<file path="config.mk">
export PLATFORM = ihp-sg13g2
export DESIGN_NAME = seq_alu
export DESIGN_NICKNAME = d
export VERILOG_FILES = /design/src/rtl/alu_pkg.sv /design/src/rtl/alu_iter_unit.sv /design/src/rtl/seq_alu.sv
export SDC_FILE = /design/constraint.sdc
export NUM_CORES = 1
export LEC_CHECK = 0
export BUFFER_PORTS_ARGS = -buffer_cell sg13g2_buf_1
export CAP_MARGIN = 20
export CORE_MARGIN = 24
export CORE_UTILIZATION = 55
export DETAILED_ROUTE_END_ITERATION = 10
export GPL_TIMING_DRIVEN = 0
export PLACE_DENSITY = 0.72
export SLEW_MARGIN = 20
export SYNTH_ARGS = -nofsm -noshare
export SYNTH_HDL_FRONTEND = slang
export SYNTH_SLANG_ARGS = --single-unit
</file>
<file path="constraint.sdc">
create_clock -name clk -period 5.9 [get_ports clk]
set_input_delay 0.295 -clock clk [delete_from_list [all_inputs] [get_ports clk]]
set_output_delay 0.295 -clock clk [all_outputs]
set_load 0.05 [all_outputs]
</file>
<file path="src/rtl/alu_pkg.sv">
// Shared opcode encodings, FSM state type and flag-bit positions for seq_alu.
package alu_pkg;

    localparam logic [2:0] OP_ADD = 3'b000;
    localparam logic [2:0] OP_SUB = 3'b001;
    localparam logic [2:0] OP_MUL = 3'b010;
    localparam logic [2:0] OP_DIV = 3'b011;
    localparam logic [2:0] OP_REM = 3'b100;

    typedef enum logic [1:0] {
        IDLE = 2'd0,
        BUSY = 2'd1,
        DONE = 2'd2
    } state_e;

    typedef enum logic {
        MODE_MUL = 1'b0,
        MODE_DIV = 1'b1
    } mode_e;

    localparam int FLAG_CARRY = 0;
    localparam int FLAG_ZERO  = 1;
    localparam int FLAG_DBZ   = 2;
    localparam int FLAG_ERR   = 3;
    localparam int FLAG_W     = 4;

endpackage

</file>
<file path="src/rtl/alu_iter_unit.sv">
// Shared hi/lo shift register running either shift-add multiply or restoring
// divide, one bit per cycle, for exactly WIDTH cycles after start.
module alu_iter_unit
    import alu_pkg::*;
#(
    parameter int WIDTH = 8,
    parameter int CNT_W = $clog2(WIDTH + 1)
) (
    input  logic             clk,
    input  logic             rst_n,
    input  logic             start,
    input  mode_e            mode,
    input  logic [WIDTH-1:0] a,
    input  logic [WIDTH-1:0] b,
    output logic             done,
    output logic [WIDTH-1:0] next_hi,
    output logic [WIDTH-1:0] next_lo
);

    logic [WIDTH-1:0] hi_q;
    logic [WIDTH-1:0] lo_q;
    logic [WIDTH-1:0] b_q;
    logic [CNT_W-1:0] cnt_q;
    mode_e            mode_q;
    logic             run_q;

    logic [WIDTH:0]   sum;
    logic [WIDTH:0]   shifted;
    logic [WIDTH:0]   diff;

    // done marks the cycle whose closing edge performs the last iteration, so
    // the caller can register next_hi/next_lo on that same edge.
    always_comb begin
        sum     = {1'b0, hi_q} + (lo_q[0] ? {1'b0, b_q} : '0);
        shifted = {hi_q, lo_q[WIDTH-1]};
        diff    = shifted - {1'b0, b_q};
        next_hi = '0;
        next_lo = '0;
        if (mode_q == MODE_MUL) begin
            next_hi = sum[WIDTH:1];
            next_lo = {sum[0], lo_q[WIDTH-1:1]};
        end else if (!diff[WIDTH]) begin
            next_hi = diff[WIDTH-1:0];
            next_lo = {lo_q[WIDTH-2:0], 1'b1};
        end else begin
            next_hi = shifted[WIDTH-1:0];
            next_lo = {lo_q[WIDTH-2:0], 1'b0};
        end
        done = run_q && (cnt_q == CNT_W'(WIDTH - 1));
    end

    always_ff @(posedge clk or negedge rst_n) begin
        if (!rst_n) begin
            hi_q   <= '0;
            lo_q   <= '0;
            b_q    <= '0;
            cnt_q  <= '0;
            mode_q <= MODE_MUL;
            run_q  <= 1'b0;
        end else if (start) begin
            hi_q   <= '0;
            lo_q   <= a;
            b_q    <= b;
            cnt_q  <= '0;
            mode_q <= mode;
            run_q  <= 1'b1;
        end else if (run_q) begin
            hi_q   <= next_hi;
            lo_q   <= next_lo;
            cnt_q  <= cnt_q + 1'b1;
            run_q  <= !done;
        end
    end

endmodule

</file>
<file path="src/rtl/seq_alu.sv">
// Multi-cycle ALU: request handshake, FSM and output registers; MUL/DIV/REM
// with a non-zero divisor are delegated to alu_iter_unit.
module seq_alu
    import alu_pkg::*;
#(
    parameter int WIDTH = 8,
    parameter int CNT_W = $clog2(WIDTH + 1)
) (
    input  logic             clk,
    input  logic             rst_n,
    input  logic             in_valid,
    output logic             in_ready,
    input  logic [WIDTH-1:0] a,
    input  logic [WIDTH-1:0] b,
    input  logic [2:0]       op,
    output logic             out_valid,
    input  logic             out_ready,
    output logic [WIDTH-1:0] result,
    output logic [WIDTH-1:0] result_hi,
    output logic             carry,
    output logic             zero,
    output logic             dbz,
    output logic             err
);

    state_e            state_q, state_d;
    logic [2:0]        op_q;
    logic [WIDTH-1:0]  result_q, result_d;
    logic [WIDTH-1:0]  result_hi_q, result_hi_d;
    logic [FLAG_W-1:0] flags_q, flags_d;
    logic              load;
    logic              accept;

    logic              iter_start;
    mode_e             iter_mode;
    logic              iter_done;
    logic [WIDTH-1:0]  iter_hi;
    logic [WIDTH-1:0]  iter_lo;
    logic [WIDTH:0]    add_sum;

    alu_iter_unit #(
        .WIDTH (WIDTH),
        .CNT_W (CNT_W)
    ) u_iter (
        .clk     (clk),
        .rst_n   (rst_n),
        .start   (iter_start),
        .mode    (iter_mode),
        .a       (a),
        .b       (b),
        .done    (iter_done),
        .next_hi (iter_hi),
        .next_lo (iter_lo)
    );

    assign in_ready  = (state_q == IDLE);
    assign out_valid = (state_q == DONE);
    assign result    = result_q;
    assign result_hi = result_hi_q;
    assign carry     = flags_q[FLAG_CARRY];
    assign zero      = flags_q[FLAG_ZERO];
    assign dbz       = flags_q[FLAG_DBZ];
    assign err       = flags_q[FLAG_ERR];

    // Divide-by-zero and illegal opcodes finish at the accept edge; only
    // iterative ops pass through BUSY.
    always_comb begin
        state_d     = state_q;
        result_d    = '0;
        result_hi_d = '0;
        flags_d     = '0;
        load        = 1'b0;
        accept      = 1'b0;
        iter_start  = 1'b0;
        iter_mode   = MODE_MUL;
        add_sum     = {1'b0, a} + {1'b0, b};
        unique case (state_q)
            IDLE: begin
                if (in_valid) begin
                    accept  = 1'b1;
                    load    = 1'b1;
                    state_d = DONE;
                    case (op)
                        OP_ADD: begin
                            result_d            = add_sum[WIDTH-1:0];
                            flags_d[FLAG_CARRY] = add_sum[WIDTH];
                        end
                        OP_SUB: begin
                            result_d            = a - b;
                            flags_d[FLAG_CARRY] = (a < b);
                        end
                        OP_MUL: begin
                            load       = 1'b0;
                            iter_start = 1'b1;
                            iter_mode  = MODE_MUL;
                            state_d    = BUSY;
                        end
                        OP_DIV, OP_REM: begin
                            if (b == '0) begin
                                result_d          = (op == OP_DIV) ? '1 : a;
                                flags_d[FLAG_DBZ] = 1'b1;
                            end else begin
                                load       = 1'b0;
                                iter_start = 1'b1;
                                iter_mode  = MODE_DIV;
                                state_d    = BUSY;
                            end
                        end
                        default: flags_d[FLAG_ERR] = 1'b1;
                    endcase
                end
            end
            BUSY: begin
                if (iter_done) begin
                    load    = 1'b1;
                    state_d = DONE;
                    case (op_q)
                        OP_MUL: begin
                            result_hi_d = iter_hi;
                            result_d    = iter_lo;
                        end
                        OP_DIV:  result_d = iter_lo;
                        default: result_d = iter_hi;
                    endcase
                end
            end
            DONE: begin
                if (out_ready) state_d = IDLE;
            end
            default: state_d = IDLE;
        endcase
        flags_d[FLAG_ZERO] = ({result_hi_d, result_d} == '0);
    end

    always_ff @(posedge clk or negedge rst_n) begin
        if (!rst_n) begin
            state_q     <= IDLE;
            op_q        <= '0;
            result_q    <= '0;
            result_hi_q <= '0;
            flags_q     <= '0;
        end else begin
            state_q <= state_d;
            if (accept) op_q <= op;
            if (load) begin
                result_q    <= result_d;
                result_hi_q <= result_hi_d;
                flags_q     <= flags_d;
            end
        end
    end

endmodule

</file>
==> impl_metrics.env, run 1 <==
export IMPL_min_to="u_iter.lo_q[5]"
export IMPL_hold_violations=0
export IMPL_wl_per_cell_um=28.3
export IMPL_worst_path_buf_inv=6
export IMPL_cts_tree="built"
export IMPL_syn_nets=723
export IMPL_area_growth_pct=7.83
export IMPL_drt_iter0_markers=490
export IMPL_finalWirelength_um=22400
export IMPL_setup_viol=0
export IMPL_r2r_start="u_iter.hi_q[1]"
export IMPL_vias_per_cell=6.98
export IMPL_hp_start="a[5]"
export IMPL_gp_congestion=0.506
export IMPL_rows=33
export IMPL_hold_class="in -> reg"
export IMPL_initial_core_util_pct=56.7
export IMPL_finalSetupTns_ns=0
export IMPL_cts_buffer_depth=2
export IMPL_leakage_nw=422
export IMPL_cts_clk_slew_worst_paths_ns=0.05
export IMPL_max_freq_ghz=0.396
export IMPL_synth_top_area_share_pct=29.7
export IMPL_grt_pass1_vias=5192
export IMPL_fin_crit_sh_pct=42.8
export IMPL_rsz0062_at_grt="no"
export IMPL_r2r_slack_ns=3.37
export IMPL_synth_avg_cell_area_um2=12.9
export IMPL_tightest_slew_ns=0.495
export IMPL_synth_top_flop_cell="dfrbpq_1"
export IMPL_timing_hold_ws_ns=0.238
export IMPL_yosys_area_top_type="dfrbpq_1"
export IMPL_grt_pass1_wl_um=34800
export IMPL_hpwl_um=18300
export IMPL_cpMaxStageDelayCell="mux2_1"
export IMPL_die_w_um=176
export IMPL_die_h_um=176
export IMPL_io_buffers=33
export IMPL_vias=5504
export IMPL_antenna_left=0
export IMPL_syn_inst=700
export IMPL_run_status="finished, final reports clean"
export IMPL_hold_buffers=0
export IMPL_cts_htree_levels=3
export IMPL_clock_latency_ns=0.24
export IMPL_cp_top_family="buffers and inverters"
export IMPL_drv_fanout=0
export IMPL_cpPeakStageDelay_ns=0.20
export IMPL_path_max_fanout=8
export IMPL_skew_ns=0.00829
export IMPL_grt_antenna_before_repair=0
export IMPL_yosysMostFrequentCell="nor2_1"
export IMPL_synth_area_leaders="dfrbpq_1, o21ai_1, a21oi_1"
export IMPL_dp_cells=779
export IMPL_grtUsageTotal_pct=9.68
export IMPL_synth_distinct_cells=35
export IMPL_ys_seq_elements=55
export IMPL_clock_sinks=55
export IMPL_min_period_ns=2.53
export IMPL_synth_top_cells_by_count="nor2_1, o21ai_1, nand2_1"
export IMPL_yosysWarnings=1
export IMPL_hold_depth=3
export IMPL_io_pins=45
export IMPL_gr_total_overflow=0
export IMPL_cts_setup_buffers=0
export IMPL_cp_end_kind="register"
export IMPL_max_slew_margin_pct=80.2
export IMPL_post_cts_resized=0
export IMPL_drc_errors=0
export IMPL_drt_pass1_iter_count=5
export IMPL_yosysSeqAreaShare_pct=29.7
export IMPL_required_ns=6.00
export IMPL_cts_made_buffers=9
export IMPL_final_nets=813
export IMPL_critPathArrivalTime_ns=2.63
export IMPL_fin_total_pwr_mw=2.24
export IMPL_crit_path_start_kind="register"
export IMPL_grt_max_degree=9
export IMPL_tapCellCount=0
export IMPL_crit_type="reg -> reg"
export IMPL_die_area_um2=31100
export IMPL_rr_worst_depth=16
export IMPL_path_cells="buf_8 -> buf_1 -> inv_1 -> a221oi_1 -> buf_4 -> o21ai_1 -> buf_2 -> nand4_1 -> nand4_1 -> buf_8 -> nor2_2 -> mux2_1 -> a21oi_1 -> nand3_1 -> or4_1 -> o21ai_1"
export IMPL_core_um2=16000
export IMPL_synth_cell_area_um2=9060
export IMPL_drv_slew=0
export IMPL_drive_above_1_share_pct=6.08
export IMPL_diodes=0
export IMPL_ir_drop_mv=2.68
export IMPL_cts_root_buffer="buf_4"
export IMPL_reg2reg_to="flags_q[1]"
export IMPL_cellPowerDensity_nw_per_um2=229
export IMPL_startpoint="u_iter.hi_q[1]"
export IMPL_stdcell_count=789
export IMPL_drv_cap=0
## report_power, final
group / internal (mW) / switching [mW]
Clock: 0.0570 / 0.0824
Sequential: 0.709 / 0.0513
Combinational: 0.545 / 0.793
Total: 1.31 / 0.927
## cells by family (layout without fill, tap and decap cells)
family	after synthesis	count (layout)	share of synthesized area [%]
buffers and inverters	93	182	9.47
flip-flops	55	55	29.7
XOR/XNOR	34	34	5.45
AND/OR/NAND/NOR	316	316	30.8
multiplexers	26	26	5.21
AO/OA/AOI/OAI	176	176	19.4
## per-stage QoR
step | worst slack (ns) | utilization (%) | instance area (µm²)
2_1_floorplan | 3.97 | - | 9060
3_3_place_gp | 3.52 | 58.2 | 9300
3_5_place_dp | 3.43 | 60.3 | 9640
4_1_cts | 3.40 | 61.1 | 9770
5_1_grt | 3.19 | 61.1 | 9770
6_report | 3.37 | 61.1 | 9770
## worst max path at each step
stage | end | slack, ns | cells after the start
finish | flags_q[1] | 3.37 | 16
floorplan | flags_q[1] | 3.97 | 15
detailed placement | flags_q[1] | 3.43 | 16
global placement | flags_q[1] | 3.52 | 12
CTS | flags_q[1] | 3.40 | 16
global route | flags_q[1] | 3.19 | 16
## layout by cell type (no fill, tap or decap), drive strengths merged
| cell type | n |
|---|---|
| a21o | 13 |
| a21oi | 63 |
| a221oi | 17 |
| a22oi | 12 |
| and2 | 14 |
| and3 | 3 |
| and4 | 3 |
| buf | 146 |
| dfrbpq | 55 |
| inv | 36 |
| mux2 | 26 |
| nand2 | 67 |
| nand2b | 31 |
| nand3 | 24 |
| nand3b | 5 |
| nand4 | 11 |
| nor2 | 73 |
| nor2b | 39 |
| nor3 | 21 |
| nor4 | 11 |
| o21ai | 71 |
| or2 | 8 |
| or3 | 3 |
| or4 | 3 |
| xnor2 | 21 |
| xor2 | 13 |
## area by class of cell
class | count | area (µm²)
multi-input cells | 552 | 5510
flip-flops and latches | 55 | 2690
clock buffers | 9 | 131
plain buffers | 58 | 664
fillers | 931 | 6210
clock inverters | 1 | 5.44
repair buffers | 79 | 573
inverters | 35 | 194
## tightest hold or removal path: cells and delay by family
kind	cells	cell delay (ns)
simple gates	1	0.04
compound gates	1	0.04
buf+inv	1	0.07
## per-layer routing
metal / up-vias / GRT usage, % / wire length [µm]
Metal2: 2607 / 25.4 / 11300
Metal4: 0 / 0.537 / 1590
Metal3: 281 / 14.1 / 9470
Metal1: 2616 / - / -
Metal5: - / 0 / 0
## sequential cells by signal, indices dropped and copies added (netlist names), 2 cells and up
| signal | flops |
|---|---|
| result | 8 |
| result_hi | 8 |
| u_iter.b_q | 8 |
| u_iter.hi_q | 8 |
| u_iter.lo_q | 8 |
| flags_q | 4 |
| u_iter.cnt_q | 4 |
| op_q | 3 |
| state_q | 2 |
Note: power is estimated with default switching activity, not from simulation.
==> run 2, diff against run 1 <==
Settings changed: PLACE_DENSITY 0.72 to 0.75.
Clock period 5.9 ns to 2.15 ns, I/O delays scaled along.
==> impl_metrics.env, run 2 (same netlist as run 1, synthesis figures left out) <==
export IMPL_run_status="finished with violations"
export IMPL_violations="setup timing"
export IMPL_max_freq_ghz=0.446
export IMPL_clkPwrFrac_pct=6.0
export IMPL_critPathArrivalTime_ns=2.35
export IMPL_fin_crit_sh_pct=104
export IMPL_hold_depth=3
export IMPL_r2r_slack_ns=-0.09
export IMPL_cts_htree_levels=3
export IMPL_max_slew_margin_pct=81.4
export IMPL_sequentialPowerShare_pct=32.9
export IMPL_clock_latency_ns=0.24
export IMPL_metal4WireLength_um=2390
export IMPL_rows=33
export IMPL_mostFrequentLayoutCells="buf_1, nor2_1, o21ai_1"
export IMPL_grt_max_degree=9
export IMPL_gp_congestion=0.492
export IMPL_hold_buffers=0
export IMPL_drv_cap=0
export IMPL_path_max_fanout=8
export IMPL_wl_per_cell_um=27.9
export IMPL_hold_violations=0
export IMPL_drt_pass1_iter_count=5
export IMPL_cts_clk_slew_worst_paths_ns=0.05
export IMPL_hpwl_um=18400
export IMPL_setup_viol=1
export IMPL_tightest_slew_ns=0.465
export IMPL_cts_made_buffers=9
export IMPL_gr_total_overflow=0
export IMPL_grt_pass1_wl_um=35200
export IMPL_leakage_nw=417
export IMPL_cellPowerDensity_nw_per_um2=632
export IMPL_drt_iter0_markers=483
export IMPL_p_int_mw=3.74
export IMPL_final_nets=852
export IMPL_drc_errors=0
export IMPL_drv_fanout=0
export IMPL_ir_drop_mv=9.85
export IMPL_grtUsageTotal_pct=9.76
export IMPL_die_h_um=176
export IMPL_min_period_ns=2.24
export IMPL_core_um2=16000
export IMPL_p_switching_mw=2.65
export IMPL_cts_buffer_depth=2
export IMPL_wirelength_metal2_um=11300
export IMPL_skew_ns=0.0146
export IMPL_setup_ws_ns=-0.0936
export IMPL_cts_tree="built"
export IMPL_io_buffers=33
export IMPL_drive_above_1_share_pct=7.73
export IMPL_initial_core_util_pct=56.7
export IMPL_grt_pass1_vias=5218
export IMPL_stdcell_count=828
export IMPL_diodes=0
export IMPL_vias_per_cell=6.74
export IMPL_p_comb_share_pct=61.1
export IMPL_io_pins=45
export IMPL_r2r_start="u_iter.b_q[0]"
export IMPL_dp_slack_ns=-0.311
export IMPL_die_w_um=176
export IMPL_required_ns=2.25
export IMPL_antenna_left=0
export IMPL_min_to="u_iter.b_q[0]"
export IMPL_drv_slew=0
export IMPL_final_common_cell="buf_1"
export IMPL_hp_start="b[0]"
export IMPL_rr_worst_depth=15
export IMPL_startpoint="u_iter.b_q[0]"
export IMPL_grt_antenna_before_repair=0
export IMPL_crit_type="reg -> reg"
export IMPL_switching_share_pct=41.5
export IMPL_finalWirelength_um=23100
export IMPL_timing_hold_ws_ns=0.0527
export IMPL_reg2reg_to="flags_q[1]"
export IMPL_die_area_um2=31100
export IMPL_vias=5578
export IMPL_cp_end_kind="register"
export IMPL_tapCellCount=0
export IMPL_crit_path_start_kind="register"
export IMPL_dp_cells=779
export IMPL_rsz0062_at_grt="yes"
export IMPL_cts_root_buffer="buf_4"
export IMPL_area_growth_pct=11.6
export IMPL_clock_sinks=55
export IMPL_hold_class="in -> reg"
export IMPL_finalSetupTns_ns=-0.0936
export IMPL_wl_metal3_um=9340
[run 2: final cells by class]
class | count | area [µm²]
plain buffers | 56 | 617
clock buffers | 9 | 131
clock inverters | 1 | 5.44
fillers | 863 | 5880
inverters | 35 | 198
multi-input cells | 552 | 5550
flip-flops and latches | 55 | 2700
repair buffers | 120 | 905
[run 2: worst max-delay path by stage]
stage	to
2_1_floorplan	flags_q[1]
3_3_place_gp	flags_q[1]
3_5_place_dp	flags_q[1]
4_1_cts	flags_q[1]
5_1_grt	flags_q[1]
6_report	flags_q[1]
[run 2: per-layer routing]
metal | track usage [%] | up-vias | part of all wire [%]
Metal1 | - | 2701 | -
Metal2 | 25.7 | 2507 | 49
Metal3 | 13.9 | 364 | 40
Metal4 | 0.943 | 6 | 10
Metal5 | 0 | - | 0.052
[run 2: power by group through the flow]
stage	clock network, mW	registers (mW)	logic (mW)
detailed placement	0	2.11	3.57
finish	0.383	2.10	3.90
CTS	0.390	2.09	3.75
floorplan	0	2.23	2.58
global route	0.424	2.12	4.21
global placement	0	2.10	3.41
[run 2: through the flow]
stage	util, %	power (mW)	cell area (µm²)
final	63.2	6.39	10100
after global routing	63.2	6.76	10100
after CTS	62.9	6.23	10100
after detailed placement	60.3	5.68	9640
after global placement	58.2	5.51	9300
after floorplan	-	4.81	9060
[run 2: worst max-delay path: stages, from the launching register on]
cell and delay [ns]:
dfrbpq_1 0.19, buf_8 0.08, nor2b_2 0.08, a221oi_1 0.16, buf_4 0.16, o21ai_1 0.06, buf_2 0.12, nand4_1 0.06
nand4_1 0.17, buf_8 0.13, nor3_2 0.09, xnor2_1 0.12, a221oi_1 0.25, nand4_1 0.16, or4_1 0.19, o21ai_1 0.09
[run 2: timing repair]
item,in CTS,in global routing
resized for setup,18,7
setup endpoints to repair,11,6
setup buffers,34,9
cloned,0,0
pin swaps,9,12
==> run 3, diff against run 2 <==
Settings changed: CELL_PAD_IN_SITES_DETAIL_PLACEMENT set to 0, CELL_PAD_IN_SITES_GLOBAL_PLACEMENT set to 1, CORE_UTILIZATION 55 to 43, PLACE_DENSITY 0.75 to 0.76.
==> impl_metrics.env, run 3 (same netlist as run 1, synthesis figures left out) <==
export IMPL_min_period_ns=2.17
export IMPL_cpMaxStageDelayCell="mux2_1"
export IMPL_tightest_slew_ns=0.480
export IMPL_mostFrequentLayoutCells="buf_1, nor2_1, o21ai_1"
export IMPL_diodes=0
export IMPL_critPathArrivalTime_ns=2.23
export IMPL_clock_latency_ns=0.18
export IMPL_grt_pass1_vias=5331
export IMPL_drc_errors=0
export IMPL_grt_antenna_before_repair=0
export IMPL_setup_ws_ns=-0.0219
export IMPL_cp_top_family="simple AND/OR/NAND/NOR gates"
export IMPL_cts_root_buffer="buf_8"
export IMPL_final_nets=856
export IMPL_reg2reg_to="flags_q[1]"
export IMPL_fin_total_pwr_mw=6.80
export IMPL_drt_pass1_iter_count=5
export IMPL_wl_per_cell_um=28.5
export IMPL_cts_tree="built"
export IMPL_tapCellCount=0
export IMPL_rows=37
export IMPL_rsz0062_at_grt="yes"
export IMPL_grtUsagemetal3_pct=12.7
export IMPL_cpPeakStageDelay_ns=0.21
export IMPL_drv_slew=0
export IMPL_worst_path_stages=16
export IMPL_hpwl_um=19100
export IMPL_gr_total_overflow=0
export IMPL_grt_max_degree=9
export IMPL_fin_crit_sh_pct=101
export IMPL_cts_htree_levels=3
export IMPL_endpoint="flags_q[1]"
export IMPL_r2r_start="u_iter.b_q[0]"
export IMPL_antenna_left=0
export IMPL_ir_drop_mv=18.0
export IMPL_rr_worst_depth=16
export IMPL_io_pins=45
export IMPL_die_h_um=193
export IMPL_die_area_um2=37300
export IMPL_setup_viol=1
export IMPL_hold_violations=0
export IMPL_crit_path_start_kind="register"
export IMPL_cts_clk_slew_worst_paths_ns=0.03
export IMPL_r2r_slack_ns=-0.02
export IMPL_drv_cap=0
export IMPL_vias_per_cell=6.64
export IMPL_max_slew_margin_pct=80.9
export IMPL_worst_path_buf_inv=5
export IMPL_hold_buffers=0
export IMPL_crit_type="reg -> reg"
export IMPL_stdcell_count=832
export IMPL_area_growth_pct=13.8
export IMPL_grtUsageTotal_pct=8.49
export IMPL_cts_buffer_depth=2
export IMPL_violations="setup timing"
export IMPL_path_cells="buf_8 -> nor2b_2 -> a221oi_1 -> buf_4 -> o21ai_1 -> buf_2 -> buf_1 -> a221oi_1 -> nand2b_2 -> buf_4 -> nor2_2 -> mux2_1 -> a21oi_2 -> nand4_1 -> or4_1 -> o21ai_1"
export IMPL_vias=5522
export IMPL_io_buffers=33
export IMPL_core_um2=20300
export IMPL_cp_end_kind="register"
export IMPL_required_ns=2.20
export IMPL_startpoint="u_iter.b_q[0]"
export IMPL_hold_class="in -> reg"
export IMPL_drt_iter0_markers=433
export IMPL_drv_fanout=0
export IMPL_max_freq_ghz=0.460
export IMPL_skew_ns=0.00497
export IMPL_cellPowerDensity_nw_per_um2=659
export IMPL_metal2_usage_pct=22.1
export IMPL_clock_sinks=55
export IMPL_finalWirelength_um=23700
export IMPL_cts_made_buffers=9
export IMPL_gp_congestion=0.504
export IMPL_run_status="finished with violations"
export IMPL_grtUsagemetal4_pct=0.241
export IMPL_dp_cells=779
export IMPL_leakage_nw=660
export IMPL_grt_busiest_layer="Metal2"
export IMPL_grt_pass1_wl_um=36300
export IMPL_final_common_cell="buf_1"
export IMPL_initial_core_util_pct=44.7
export IMPL_drive_above_1_share_pct=8.41
export IMPL_die_w_um=193
export IMPL_path_max_fanout=5
-- run 3: what timing repair did --
action / 4_1_cts / 5_1_grt
endpoints found under the hold margin: 0 / 0
setup buffers: 37 / 14
pin swaps: 14 / 21
setup endpoints to repair: 9 / 6
gates cloned: 0 / 0
resized for setup: 19 / 13
-- run 3: area by class of cell --
class	count	area [µm²]
plain buffers	56	631
clock buffers	9	212
clock inverters	1	5.44
fillers	1277	9960
inverters	35	201
multi-input cells	552	5580
flip-flops and latches	55	2700
repair buffers	124	992
-- run 3: worst min path at each step --
stage,startpoint,cells after the start,end,slack (ns)
2_1_floorplan,rst_n,0,flags_q[0],0.20
3_3_place_gp,op_q[1],2,op_q[1],0.27
3_5_place_dp,result_hi[3],2,result_hi[3],0.28
4_1_cts,a[2],3,u_iter.lo_q[2],0.09
5_1_grt,a[2],3,u_iter.lo_q[2],0.1
6_report,a[2],3,u_iter.lo_q[2],0.1
-- run 3: per-layer routing --
layer   wire length (µm)  share of wire, %
Metal2             12200                51
Metal3              9940                42
Metal4              1530               6.5
Metal5                82              0.35
-- run 3: worst min-delay path: cells and delay by family --
kind | cells | cell delay (ns)
buf+inv | 1 | 0.06
compound gates | 1 | 0.04
simple gates | 1 | 0.03
-- run 3: where the power goes --
part	internal (mW)	switching, mW	total [mW]
clock	0.310	0.257	0.567
combinational	1.79	2.33	4.12
sequential	1.96	0.155	2.11
total	4.06	2.74	6.80
-- run 3: stage by stage --
step	TNS [ns]	worst slack (ns)	hold WS [ns]	util (%)	area (µm²)
2_1_floorplan	0	0.216	0.203	-	9060
3_3_place_gp	-0.0975	-0.0975	0.274	45.9	9300
3_5_place_dp	-0.372	-0.342	0.276	47.5	9640
4_1_cts	-0.0295	-0.0295	0.0902	50.2	10200
5_1_grt	-0.283	-0.200	0.0980	50.9	10300
6_report	-0.0219	-0.0219	0.0981	50.9	10300
